[src/rtl/cpu_trace_pkg.sv]
// Shared encodings and defaults for the CPU trace buffer.
// Imported by the buffer top and its storage.
package cpu_trace_pkg;

   localparam int DefDataW = 32;
   localparam int DefCh    = 4;
   localparam int DefDepth = 16;

   localparam logic [1:0] ModeWrap     = 2'd0;
   localparam logic [1:0] ModeStopFull = 2'd1;
   localparam logic [1:0] ModeTrigger  = 2'd2;
   localparam logic [1:0] ModeRsvd     = 2'd3;

   localparam logic [1:0] StIdle    = 2'd0;
   localparam logic [1:0] StArmed   = 2'd1;
   localparam logic [1:0] StCapture = 2'd2;
   localparam logic [1:0] StDone    = 2'd3;

   // Every mode other than wrap ends the capture once the buffer fills.
   function automatic logic endsWhenFull(input logic [1:0] m);
      return m != ModeWrap;
   endfunction

endpackage

[src/rtl/trace_ram.sv]
// Simple dual-port trace storage: synchronous write, registered read.
// Contents are never reset; only the read register is.
module trace_ram
   import cpu_trace_pkg::*;
#(
   parameter int WIDTH = (DefCh + 1) * DefDataW,
   parameter int DEPTH = DefDepth,
   parameter int AW    = $clog2(DEPTH)
) (
   input  logic             clk,
   input  logic             Rst,
   input  logic             wrEn,
   input  logic [AW-1:0]    wrAddr,
   input  logic [WIDTH-1:0] wrData,
   input  logic             rdEn,
   input  logic [AW-1:0]    rdAddr,
   output logic [WIDTH-1:0] rdData
);

   logic [WIDTH-1:0] mem [DEPTH];

   always_ff @(posedge clk) begin
      if (wrEn) begin
         mem[wrAddr] <= wrData;
      end
   end

   always_ff @(posedge clk or negedge Rst) begin
      if (!Rst) begin
         rdData <= '0;
      end else if (rdEn) begin
         rdData <= mem[rdAddr];
      end
   end

endmodule

[src/rtl/cpu_trace_buffer.sv]
// Capture buffer for retired-instruction PC and datapath channels.
// Wrap, stop-when-full and PC-trigger capture modes; drained in DONE.
module cpu_trace_buffer
   import cpu_trace_pkg::*;
#(
   parameter int DATA_W = DefDataW,
   parameter int CH     = DefCh,
   parameter int DEPTH  = DefDepth
) (
   input  logic                         clk,
   input  logic                         Rst,
   input  logic                         arm,
   input  logic                         stop,
   input  logic [1:0]                   mode,
   input  logic [DATA_W-1:0]            trig_pc,
   input  logic                         valid,
   input  logic [DATA_W-1:0]            pc,
   input  logic [CH*DATA_W-1:0]         ch_data,
   input  logic                         rd_en,
   output logic [(CH+1)*DATA_W-1:0]     rd_data,
   output logic                         rd_valid,
   output logic [$clog2(DEPTH):0]       count,
   output logic [1:0]                   state,
   output logic                         overflow
);

   localparam int AW = $clog2(DEPTH);
   localparam int CW = AW + 1;
   localparam int EW = (CH + 1) * DATA_W;
   localparam logic [CW-1:0] Full    = CW'(DEPTH);
   localparam logic [CW-1:0] AlmostF = CW'(DEPTH - 1);

   logic [AW-1:0]     wrPtr;
   logic [AW-1:0]     rdPtr;
   logic [CW-1:0]     cnt;
   logic [1:0]        stQ;
   logic [1:0]        modeQ;
   logic [DATA_W-1:0] trigQ;
   logic              ovfQ;
   logic              rdValidQ;

   logic isFull;
   logic capturing;
   logic trigHit;
   logic wrEn;
   logic rdEn;
   logic lastWr;

   assign isFull    = cnt == Full;
   assign capturing = stQ == StCapture;
   assign trigHit   = stQ == StArmed && pc == trigQ;

   // arm and stop both pre-empt a same-cycle sample.
   assign wrEn = !arm && !stop && valid
               && (capturing || trigHit);

   assign rdEn = !arm && rd_en && stQ == StDone
               && cnt != '0;

   // No reads happen while capturing, so cnt is the
   // total write count in the non-wrap modes.
   assign lastWr = wrEn && endsWhenFull(modeQ)
                 && cnt == AlmostF;

   always_ff @(posedge clk or negedge Rst) begin
      if (!Rst) begin
         stQ      <= StIdle;
         wrPtr    <= '0;
         rdPtr    <= '0;
         cnt      <= '0;
         ovfQ     <= 1'b0;
         modeQ    <= ModeWrap;
         trigQ    <= '0;
         rdValidQ <= 1'b0;
      end else if (arm) begin
         wrPtr    <= '0;
         rdPtr    <= '0;
         cnt      <= '0;
         ovfQ     <= 1'b0;
         modeQ    <= mode;
         trigQ    <= trig_pc;
         rdValidQ <= 1'b0;
         stQ      <= (mode == ModeTrigger) ? StArmed
                                           : StCapture;
      end else begin
         rdValidQ <= rdEn;
         if (wrEn) begin
            wrPtr <= wrPtr + 1'b1;
            if (isFull) begin
               rdPtr <= rdPtr + 1'b1;
               ovfQ  <= 1'b1;
            end else begin
               cnt <= cnt + 1'b1;
            end
         end
         if (rdEn) begin
            rdPtr <= rdPtr + 1'b1;
            cnt   <= cnt - 1'b1;
         end
         unique case (1'b1)
            stop && (stQ == StArmed || capturing):
               stQ <= StDone;
            lastWr:
               stQ <= StDone;
            wrEn && stQ == StArmed:
               stQ <= StCapture;
            default:
               stQ <= stQ;
         endcase
      end
   end

   trace_ram #(
      .WIDTH (EW),
      .DEPTH (DEPTH),
      .AW    (AW)
   ) uRam (
      .clk    (clk),
      .Rst    (Rst),
      .wrEn   (wrEn),
      .wrAddr (wrPtr),
      .wrData ({ch_data, pc}),
      .rdEn   (rdEn),
      .rdAddr (rdPtr),
      .rdData (rd_data)
   );

   assign rd_valid = rdValidQ;
   assign count    = cnt;
   assign state    = stQ;
   assign overflow = ovfQ;

endmodule

[config.mk]
export PLATFORM = asap7
export DESIGN_NAME = cpu_trace_buffer
export DESIGN_NICKNAME = d
export VERILOG_FILES = /design/src/rtl/cpu_trace_pkg.sv /design/src/rtl/trace_ram.sv /design/src/rtl/cpu_trace_buffer.sv
export SDC_FILE = /design/constraint.sdc
export NUM_CORES = 2
export LEC_CHECK = 0
export BUFFER_PORTS_ARGS = -buffer_cell BUFx2_ASAP7_75t_R
export CAP_MARGIN = 20
export CELL_PAD_IN_SITES_DETAIL_PLACEMENT = 1
export CELL_PAD_IN_SITES_GLOBAL_PLACEMENT = 1
export CORE_ASPECT_RATIO = 2
export CORE_MARGIN = 1
export CORE_UTILIZATION = 50
export CORNER = WC
export DETAILED_ROUTE_END_ITERATION = 8
export HOLD_SLACK_MARGIN = 3.0
export PLACE_DENSITY_LB_ADDON = 0.1
export SLEW_MARGIN = 20
export SYNTH_ARGS = -nofsm -noshare
export SYNTH_HDL_FRONTEND = slang
export SYNTH_SLANG_ARGS = --single-unit
[constraint.sdc]
# times in ps, capacitances in fF
create_clock -name clk -period 810 [get_ports clk]
set_clock_uncertainty 10 [all_clocks]
set_input_delay 40.5 -clock clk [delete_from_list [all_inputs] [get_ports clk]]
set_output_delay 40.5 -clock clk [all_outputs]
set_load 2 [all_outputs]
[asap7_excerpts/config.mk]
# From asap7/config.mk (excerpt)
# The design's config.mk overrides what is set with ?=.
export DONT_USE_CELLS          = *x1p*_ASAP7* *xp*_ASAP7*
export DONT_USE_CELLS          += SDF* ICG*
export MIN_ROUTING_LAYER       ?= M2
export MIN_CLK_ROUTING_LAYER   ?= M4
export MAX_ROUTING_LAYER       ?= M7
[asap7_excerpts/tech.lef]
# From asap7/lef/asap7_tech_1x_201209.lef (excerpt)
LAYER M2
  TYPE ROUTING ;
  DIRECTION HORIZONTAL ;
  WIDTH 0.018 ;
  PITCH 0.045 0.036 ;
END M2
LAYER M3
  TYPE ROUTING ;
  DIRECTION VERTICAL ;
  PITCH 0.036 ;
  WIDTH 0.018 ;
END M3
LAYER M4
  TYPE ROUTING ;
  DIRECTION HORIZONTAL ;
  PITCH 0.048 ;
  WIDTH 0.024 ;
END M4
LAYER M5
  TYPE ROUTING ;
  DIRECTION VERTICAL ;
  PITCH 0.048 ;
  WIDTH 0.024 ;
END M5
LAYER M6
  TYPE ROUTING ;
  DIRECTION HORIZONTAL ;
  PITCH 0.064 ;
  WIDTH 0.032 ;
END M6
LAYER M7
  TYPE ROUTING ;
  DIRECTION VERTICAL ;
  PITCH 0.064 ;
  WIDTH 0.032 ;
  TYPE ROUTING ;
  DIRECTION VERTICAL ;
END M7
# From asap7/lef/asap7sc7p5t_28_R_1x_220121a.lef (excerpt)
SITE asap7sc7p5t
  CLASS CORE ;
  SIZE 0.054 BY 0.270 ;
END asap7sc7p5t
[asap7_excerpts/setRC.tcl]
# From asap7/setRC.tcl (excerpt)
# kohm/um and fF/um, for estimates until the routed wires are extracted.
set_layer_rc -layer M2 -resistance 4.62311E-02 -capacitance 1.84542E-01
set_layer_rc -layer M3 -resistance 3.63251E-02 -capacitance 1.53955E-01
set_layer_rc -layer M4 -resistance 2.03083E-02 -capacitance 1.89434E-01
set_layer_rc -layer M5 -resistance 1.93005E-02 -capacitance 1.71593E-01
set_layer_rc -layer M6 -resistance 1.18619E-02 -capacitance 1.76146E-01
set_layer_rc -layer M7 -resistance 1.25311E-02 -capacitance 1.47030E-01
set_wire_rc -signal -resistance 3.23151E-02 -capacitance 1.73323E-01
set_wire_rc -clock -resistance 5.13971E-02 -capacitance 1.44549E-01
[asap7_excerpts/cells.lib]
/* Excerpt of the cell library that the flow read, with its values unchanged. Cells: for some kinds
   of gate, the type with the most instances after synthesis. It also covers part of the worst setup
   path after layout. Some of that path's arcs have their delay table, with only the index points
   near the path's slews and loads. Where several tables fit an arc's edges, the slowest sets its
   delay; tables that set no delay on this path are left out. All files have the units and
   conditions of the first. Other cells, attributes and tables are omitted. */
/* asap7/lib/NLDM/asap7sc7p5t_AO_RVT_SS_nldm_211120.lib.gz */
library (asap7sc7p5t_AO_RVT_SS_nldm_211120) {
  delay_model : table_lookup;
  capacitive_load_unit (1,ff);
  leakage_power_unit : "1pW";
  time_unit : "1ps";
  voltage_unit : "1V";
  nom_temperature : 100;
  nom_voltage : 0.63;
  operating_conditions (PVT_0P63V_100C) {
    process : 1;
    temperature : 100;
    voltage : 0.63;
  }
  lu_table_template (delay_template_7x7_x1) {
    variable_1 : input_net_transition;
    variable_2 : total_output_net_capacitance;
  }
  cell (AO21x1_ASAP7_75t_R) {
    area : 0.08748;
    leakage_power () {
      value : 1595.57;
    }
    pin (Y) {
      direction : output;
      function : "(A1 * A2) + (B)";
      max_capacitance : 46.08;
      timing () {
        related_pin : "B";
        timing_sense : positive_unate;
        timing_type : combinational;
        when : "(!A1 * A2)";
        cell_fall (delay_template_7x7_x1) {
          index_1 ("10, 20, 40");
          index_2 ("0.72, 1.44, 2.88");
          values ( \
            "32.5565, 37.1781, 45.1118", \
            "34.9007, 39.5338, 47.4676", \
            "39.6074, 44.2429, 52.202" \
          );
        }
      }
    }
    pin (A1) {
      direction : input;
      capacitance : 0.514506;
      rise_capacitance : 0.514506;
      fall_capacitance : 0.50706;
    }
    pin (A2) {
      direction : input;
      capacitance : 0.528252;
      rise_capacitance : 0.528014;
      fall_capacitance : 0.528252;
    }
    pin (B) {
      direction : input;
      capacitance : 0.529141;
      rise_capacitance : 0.525341;
      fall_capacitance : 0.529141;
    }
  }
}
/* asap7/lib/NLDM/asap7sc7p5t_INVBUF_RVT_SS_nldm_220122.lib.gz */
library (asap7sc7p5t_INVBUF_RVT_SS_nldm_211120) {
  lu_table_template (delay_template_7x7_x1) {
    variable_1 : input_net_transition;
    variable_2 : total_output_net_capacitance;
  }
  cell (BUFx5_ASAP7_75t_R) {
    area : 0.11664;
    pin (Y) {
      direction : output;
      function : "A";
      max_capacitance : 184.32;
      timing () {
        related_pin : "A";
        timing_sense : positive_unate;
        timing_type : combinational;
        cell_rise (delay_template_7x7_x1) {
          index_1 ("40, 80, 160");
          index_2 ("11.52, 23.04, 46.08, 92.16");
          values ( \
            "54.3729, 69.5564, 99.6593, 159.125", \
            "66.8508, 82.1981, 112.096, 171.504", \
            "84.4135, 99.8449, 129.812, 189.369" \
          );
        }
      }
    }
    pin (A) {
      direction : input;
      capacitance : 0.587514;
      rise_capacitance : 0.58747;
      fall_capacitance : 0.587514;
    }
  }
}
/* asap7/lib/NLDM/asap7sc7p5t_OA_RVT_SS_nldm_211120.lib.gz */
library (asap7sc7p5t_OA_RVT_SS_nldm_211120) {
  lu_table_template (delay_template_7x7_x1) {
    variable_1 : input_net_transition;
    variable_2 : total_output_net_capacitance;
  }
  cell (OA211x2_ASAP7_75t_R) {
    area : 0.11664;
    pin (Y) {
      direction : output;
      function : "(A1 * B * C) + (A2 * B * C)";
      max_capacitance : 92.16;
      timing () {
        related_pin : "A2";
        timing_sense : positive_unate;
        timing_type : combinational;
        cell_rise (delay_template_7x7_x1) {
          index_1 ("80, 160, 320");
          index_2 ("1.44, 2.88, 5.76");
          values ( \
            "58.3375, 64.9339, 75.8598", \
            "72.3161, 79.0523, 90.2397", \
            "91.0032, 98.3797, 109.835" \
          );
        }
      }
    }
    pin (A1) {
      direction : input;
      capacitance : 0.452518;
      rise_capacitance : 0.450054;
      fall_capacitance : 0.452518;
    }
    pin (A2) {
      direction : input;
      capacitance : 0.481403;
      rise_capacitance : 0.481403;
      fall_capacitance : 0.480953;
    }
    pin (B) {
      direction : input;
      capacitance : 0.364942;
      rise_capacitance : 0.364942;
      fall_capacitance : 0.359935;
    }
    pin (C) {
      direction : input;
      capacitance : 0.375156;
      rise_capacitance : 0.375156;
      fall_capacitance : 0.368269;
    }
  }
}
/* asap7/lib/NLDM/asap7sc7p5t_SEQ_RVT_SS_nldm_220123.lib */
library (asap7sc7p5t_SEQ_RVT_SS_nldm_220123) {
  cell (DFFHQNx1_ASAP7_75t_R) {
    area : 0.2916;
    leakage_power () {
      value : 3148.24;
    }
    pin (QN) {
      direction : output;
      function : "IQN";
      max_capacitance : 46.08;
    }
    pin (CLK) {
      direction : input;
      capacitance : 0.446638;
      rise_capacitance : 0.446567;
      fall_capacitance : 0.446638;
    }
    pin (D) {
      direction : input;
      capacitance : 0.524726;
      rise_capacitance : 0.524726;
      fall_capacitance : 0.518657;
    }
    ff (IQN,IQNN) {
      clocked_on : "CLK";
      next_state : "!D";
    }
  }
}
/* asap7/lib/NLDM/asap7sc7p5t_SIMPLE_RVT_SS_nldm_211120.lib.gz */
library (asap7sc7p5t_SIMPLE_RVT_SS_nldm_211120) {
  lu_table_template (delay_template_7x7_x1) {
    variable_1 : input_net_transition;
    variable_2 : total_output_net_capacitance;
  }
  cell (NAND2x1_ASAP7_75t_R) {
    area : 0.08748;
    leakage_power () {
      value : 1019.9;
    }
    pin (Y) {
      direction : output;
      function : "(!A) + (!B)";
      max_capacitance : 46.08;
    }
    pin (A) {
      direction : input;
      capacitance : 0.924899;
      rise_capacitance : 0.924899;
      fall_capacitance : 0.89242;
    }
    pin (B) {
      direction : input;
      capacitance : 0.924444;
      rise_capacitance : 0.924352;
      fall_capacitance : 0.924444;
    }
  }
  cell (NOR2x1_ASAP7_75t_R) {
    area : 0.08748;
    leakage_power () {
      value : 1352.53;
    }
    pin (Y) {
      direction : output;
      function : "(!A * !B)";
      max_capacitance : 46.08;
    }
    pin (A) {
      direction : input;
      capacitance : 0.940205;
      rise_capacitance : 0.913092;
      fall_capacitance : 0.940205;
    }
    pin (B) {
      direction : input;
      capacitance : 0.955654;
      rise_capacitance : 0.955654;
      fall_capacitance : 0.953931;
    }
  }
  cell (XNOR2x2_ASAP7_75t_R) {
    area : 0.16038;
    pin (Y) {
      direction : output;
      function : "(A * B) + (!A * !B)";
      max_capacitance : 92.16;
      timing () {
        related_pin : "A";
        timing_sense : negative_unate;
        timing_type : combinational;
        when : "!B";
        cell_fall (delay_template_7x7_x1) {
          index_1 ("40, 80");
          index_2 ("1.44, 2.88");
          values ( \
            "62.1239, 67.681", \
            "70.9354, 76.5282" \
          );
        }
      }
    }
    pin (A) {
      direction : input;
      capacitance : 0.902191;
      rise_capacitance : 0.901377;
      fall_capacitance : 0.902191;
    }
    pin (B) {
      direction : input;
      capacitance : 0.858791;
      rise_capacitance : 0.858791;
      fall_capacitance : 0.773648;
    }
  }
}
# After elaboration in Yosys (flattened, before gate mapping)
# Memory sizes are Yosys's and may differ from the RTL's. A register that Yosys moved wholly into a read port is not among the register bits.
# Cells that the tools add are included.
# classes
n_addsub	4
muxes	19
reduce_logical	27
n_eq_ne	8
# op_table
operator	n
32-bit equality test	1
4-bit two-way mux	6
5-bit two-way mux	4
1-bit logical AND	11
3-bit nonzero test	3
4-bit by 1-bit adder with 4-bit output, second input constant	2
2-bit equality test, second input constant	3
1-bit two-way mux	6
2-bit AND reduction	3
2-bit nonzero test	3
5-bit by 1-bit adder with 5-bit output, second input constant	1
5-bit by 4-bit equality test with 1-bit output, second input constant	1
5-bit equality test, second input constant	1
5-bit nonzero test	1
5-bit by 1-bit subtractor with 5-bit output, second input constant	1
2-bit two-way mux	2
2-bit case mux with 2 select lines	1
1-bit zero test	3
3-bit by 2-bit != test with 1-bit output, second input constant	1
2-bit by 1-bit equality test with 1-bit output, second input constant	1
1-bit logical OR	2
2-bit OR reduction	1
# word_totals
mem_count	1
inputBits	200
register_bits	51
wordCells	67
ramBits	2560
out_inout_bits	169
# mem_list
memory	depth	word_bits	read_ports	rd_ports_with_merged_regs	wr	line	source
uRam.mem	16	160	1	1	1	trace_ram.sv:20	logic [WIDTH-1:0] mem [DEPTH];

# Depth between registers and ports, before layout
# logic_depth
ltp_word	9
mapped_depth	12

# By module
# A second synthesis with hierarchy kept.
# hier_totals
cells_unflattened	13677
area_unflattened_um2	1794.711
# modules_own_cells
module	area_each_um2	instances	cells_each	seq_area_each_um2
trace_ram	1752.079	1	13397	807.149
cpu_trace_buffer	42.632	1	280	19.333

# Worst setup path after synthesis
# OpenSTA, ideal clock, no wires.
# synth_path
path_type	flip-flop to flip-flop
from	register cnt[0] (netlist: count[0])
to	register cnt[3] (netlist: count[3])
period_less_slack_ps	687.0
path_buffers	3
t_required_ps	765.2
stages_incl_launch_ff	11
t_arrival_ps	642.2
slack_ps	123.0
setup_time_ps	34.8
path_cell_list	DFFASRHQNx1 -> AND5x1 -> OR5x1 -> BUFx2 -> BUFx2 -> BUFx2 -> FAx1 -> FAx1 -> XOR2x2 -> AND4x1 -> AO21x1
# synth_between
elab_chain_cells	5
elab_cells_between_ends	12
cone_classes	2 x add/sub; 2 x eq/ne; 4 x mux; 4 x reduce/logical
# synth_rtl
item	line	source
start, declared	cpu_trace_buffer.sv:35	logic [CW-1:0] cnt;
start signal, assigned	cpu_trace_buffer.sv:93	cnt <= cnt + 1'b1;
start signal, assigned	cpu_trace_buffer.sv:98	cnt <= cnt - 1'b1;
5-bit by 1-bit adder with 5-bit output	cpu_trace_buffer.sv:93	
5-bit two-way mux	cpu_trace_buffer.sv:89	if (isFull) begin
5-bit two-way mux	cpu_trace_buffer.sv:87	if (wrEn) begin
5-bit two-way mux	cpu_trace_buffer.sv:96	if (rdEn) begin
5-bit two-way mux	cpu_trace_buffer.sv:75	end else if (arm) begin
# Several ways; a longest one is shown, not always the timed one. The select of a mux whose other input is x is not followed.
# A chain may end at the register's enable or synchronous reset.

# Final worst setup path
# layout_path
from	register trigQ[3]
to	memory uRam.mem[3][51] (netlist bit)
# layout_between
elab_chain_cells	6
# layout_rtl
item	line	source
start, declared	cpu_trace_buffer.sv:38	logic [DATA_W-1:0] trigQ;
start signal, assigned	cpu_trace_buffer.sv:81	trigQ <= trig_pc;
32-bit equality test	cpu_trace_buffer.sv:51	assign trigHit = stQ == StArmed && pc == trigQ;
1-bit logical AND	cpu_trace_buffer.sv:51	
1-bit logical OR	cpu_trace_buffer.sv:55	&& (capturing || trigHit);
1-bit logical AND	cpu_trace_buffer.sv:55	
1-bit two-way mux	trace_ram.sv:23	if (wrEn) begin
1-bit two-way mux (implied by the code)	trace_ram.sv:24	mem[wrAddr] <= wrData;
end, declared	trace_ram.sv:20	
# Every way passes these cells.

# The excerpt's cells in the synthesized netlist
# synth_cells_by_type
lib_cell	n	total_area_um2
AO21x1	2609	228.235
DFFHQNx1	2560	746.496
NOR2x1	1807	158.076
NAND2x1	1294	113.199
OA211x2	652	76.049
XNOR2x2	16	2.566
types not in the excerpt (29)	5487	521.731
total	14425	1846.353

# Cell delays on the worst setup path of the routed design
# Loads are pin plus wire capacitance. Wire resistance can move a delay away from a plain table lookup.
# layout_launch
path_type	flip-flop to flip-flop
launch_clock_arrival_ps	187.8
# layout_path_arcs
lib_cell	pins	edges	input_wire_delay_ps	input_slew_ps	fanout	load_cap_fF	cell_delay_ps	t_out_ps
DFFASRHQNx1	CLK to QN	rise to rise	0.0	22.7	2	3.12	105.2	293.0
XNOR2x2	A to Y	rise to fall	0.5	66.3	1	1.59	68.4	361.8
OR4x1	D to Y	fall to fall	0.3	20.4	2	3.14	77.4	439.5
NOR3x1	A to Y	fall to rise	0.8	48.3	1	0.70	21.9	462.3
AND4x1	A to Y	rise to rise	0.1	30.5	13	8.42	99.1	561.4
OA211x2	A2 to Y	rise to rise	1.6	134.2	3	4.68	81.2	644.2
BUFx6f	A to Y	rise to rise	0.5	49.2	19	21.99	48.4	693.1
BUFx5	A to Y	rise to rise	11.3	74.1	30	33.49	79.7	784.1
NOR2x1	B to Y	rise to fall	33.2	151.7	1	0.72	37.3	854.6
AO21x1	B to Y	fall to fall	0.1	37.8	1	0.66	38.7	893.3
BUFx2	A to Y	fall to fall	0.1	17.9	1	0.67	29.7	923.1
# layout_capture
t_arrival_ps	923.1
t_required_ps	970.3
slack_ps	47.1

==> results.md <==
- CP peak stage delay: 105 ps
- Endpoints failing setup: 0
- CP Class: flop to flop
- Outcome: complete, no violations
- Register area: 826 um2
- Worst min path class: input pin to flop
- # fillers: 25100
- Tmin final: 763 ps
- Worst-Skew Late Latency: 188 ps
- Mean Syn Cell Area: 0.128 um2
- Worst R2R Start: trigQ[3]
- # nets final: 15600
- Vias: 132000
- Post-DRT Antenna Nets: 0
- Hold EP: uRam.mem[7][94]
- Routability Congestion: 0.577
- Grt ovf: 0
- Critical Path Source Type: flop
- CP max FO: 30
- Final Slew Violations: 0
- Setup ws final: 47.1 ps
- H-tree levels: 4
- Hold buffers post-CTS: 1106
- Place WS: 96.3 ps
- # Max-Cap Violations: 0
- Post-synth top area share: 40.4%
- Clock tree buffer depth: 4
- Commonest cells in the netlist: 2609 x AO21x1, 2560 x DFFHQNx1, 1807 x NOR2x1
- Synth Flop Type: DFFHQNx1
- Critical path capture point type: flop
- Starting density of the core: 50.2%
- Router iterations before antenna repair: 4
- Cell taking the most area after synthesis: DFFHQNx1
- Share of cells above drive strength 1: 31.2%
- DR WL/cell: 3.10 um
- Worst Reg-to-Reg Cells: 10
- TritonCTS Buffers: 147
- Post-route DRC: 0
- All-layer global routing usage: 14.9%
- Vias in the first global route: 125000
- Synth cell types: 35
- Die height: 87.9 um
- Synthesized area: 0.00185 mm2
- Area of the multi-input gates: 880 um2
- Peak supply drop: 3900 uV
- Min-delay src: ch_data[62]
- CP required: 970 ps
- Synth top area cells: DFFHQNx1 40%, AO21x1 12%, NOR2x1 8.6%
- Count of state elements after synthesis: 2771
- Die Width: 45.0 um
- Clk slew on worst S/H paths: 24 ps
- Pwr dens: 4120 mW/mm2
- Count leader, synth: AO21x1
- Worst Tran Pin Value: 252 ps
- Die Area: 0.00395 mm2
- Fin. Hold Viols: 0
- Starting DRT DRC Count: 2752
- Post-Syn Instances: 14400
- Clock Sinks: 2771
- First-pass GRT wire length: 74.1 mm
- Fmax: 1310 MHz
- Root Driver: BUFx24
- Final period utilization: 94.2%
- I/O pin cnt: 369
- Ys async rst share: 7.61%
- RSZ-0062 raised after global routing: false
- Overall routed net length: 50.6 mm
- Worst-path cell chain: XNOR2x2 > OR4x1 > NOR3x1 > AND4x1 > OA211x2 > BUFx6f > BUFx5 > NOR2x1 > AO21x1 > BUFx2
- Setup Fix Bufs, Post-CTS: 0
- Reg2reg setup slack: 47 ps
- Largest net degree at the start of global routing: 84
- Leak: 26.7 uW
- Worst hold path depth: 6
- Core region area: 0.00367 mm2
- Diodes inserted: 0
- Slowest-stage cell, CP: DFFASRHQNx1
- Final HPWL DP: 31.8 mm
- CTS tree: done
- Headroom to the max-slew limit: 21.2%
- Synth warnings: 1
- Data arrival, critical path: 923 ps
- R2r endpoint: uRam.mem[3][51]
- Area grow syn2layout: 9.27%
- TNS Setup: 0 ps
- Routed vias/inst: 8.09
- Site Rows: 317
- Sequential share of the synthesized area: 44.8%
- Input/output buffers: 368
## stage by stage
step                      hold WS [ps]  total power, uW  area, um2  utilization [%]  instances
final                             32.3             8320       2020             54.9      16300
after global placement            52.5             5470       1850             50.4      14900
after CTS                         3.04             8330       2010             54.8      16300
after detailed placement          52.4             5490       1850             50.4      14900
after floorplan                   2.25             5150       1860                -      14600
after global routing              15.7             8510       2020             54.9      16300
## flip-flops by register name (all words and copies together) (netlist names)
| name | count |
|---|---|
| count | 5 |
| modeQ | 2 |
| overflow | 1 |
| rdPtr | 4 |
| rd_valid | 1 |
| state | 2 |
| trigQ | 32 |
| uRam.mem | 2560 |
| uRam.rdData | 160 |
| wrPtr | 4 |
## per-layer routing
layer,part of all wire [%],vias up,track usage (%),wire (um)
M3,55,6011,34.9,27700
M7,0,-,0,0
M4,7.3,566,1.98,3710
M6,0.067,0,0.0599,34
M2,36,76200,32.1,18000
M5,2.3,10,2.35,1160
M1,-,49200,-,-
## cell families after synthesis
logic type / count (synthesis) / synth area share, %
AO/OA/AOI/OAI: 4721 / 24.8
XOR/XNOR: 29 / 0.256
adder cells (fa/ha/maj): 2 / 0.0221
buffers and inverters: 2153 / 7.60
flip-flops: 2771 / 44.8
other: 1 / 0.00237
AND/OR/NAND/NOR: 4748 / 22.5
## critical path: cells and delay by family (launching register included)
kind | cells | cell delay (ps)
AO/OA/AOI/OAI | 2 | 120
XOR/XNOR | 1 | 68
buffers and inverters | 3 | 158
flip-flops | 1 | 105
AND/OR/NAND/NOR | 4 | 236
## worst max-delay path by stage
| stage | start | endpoint | slack [ps] | cells after the start |
|---|---|---|---|---|
| after floorplan | count[0] | count[3] | 123 | 10 |
| after global placement | arm | count[3] | 75 | 8 |
| after detailed placement | trigQ[11] | uRam.mem[5][32] | 96 | 9 |
| after CTS | trigQ[0] | uRam.mem[5][157] | 51 | 10 |
| after global routing | trigQ[3] | uRam.mem[3][51] | 36 | 10 |
| final | trigQ[3] | uRam.mem[3][51] | 47 | 10 |
## where the power goes
| part | leakage [uW] | total [uW] | internal, uW | switching, uW |
|---|---|---|---|---|
| Combinational | 16.0 | 1830 | 917 | 901 |
| Sequential | 8.96 | 3640 | 3520 | 113 |
| Clock | 1.77 | 2840 | 1730 | 1110 |
## cells in the final DEF, fill, tap and decap left out, drive strengths merged
master	n
AND2	810
DFFHQN	2560
NAND2	1294
OR5	5
OAI21	327
NOR3	3
OA21	1124
XOR2	8
NOR2	1807
AOI221	1
AO32	3
AND3	326
AND5	2
AO22	1
FA	2
AND4	7
CKINVDC	2
XNOR2	21
AO21	2609
OR4	6
AOI211	1
INV	841
OR3	484
DFFASRHQN	211
OA211	652
OAI22	2
TIEHI	211
BUF	2199
AO222	1
OR2	4
## final cells by class
type | instances | area share [%]
flip-flops and latches | 2771 | 41.0
clock inverters | 18 | 0.0947
multi-input cells | 9500 | 43.6
clock buffers | 238 | 3.94
well taps | 793 | 1.15
inverters | 825 | 1.80
tie cells | 211 | 0.457
repair buffers | 1961 | 7.99
(Power assumes the default switching activity.)
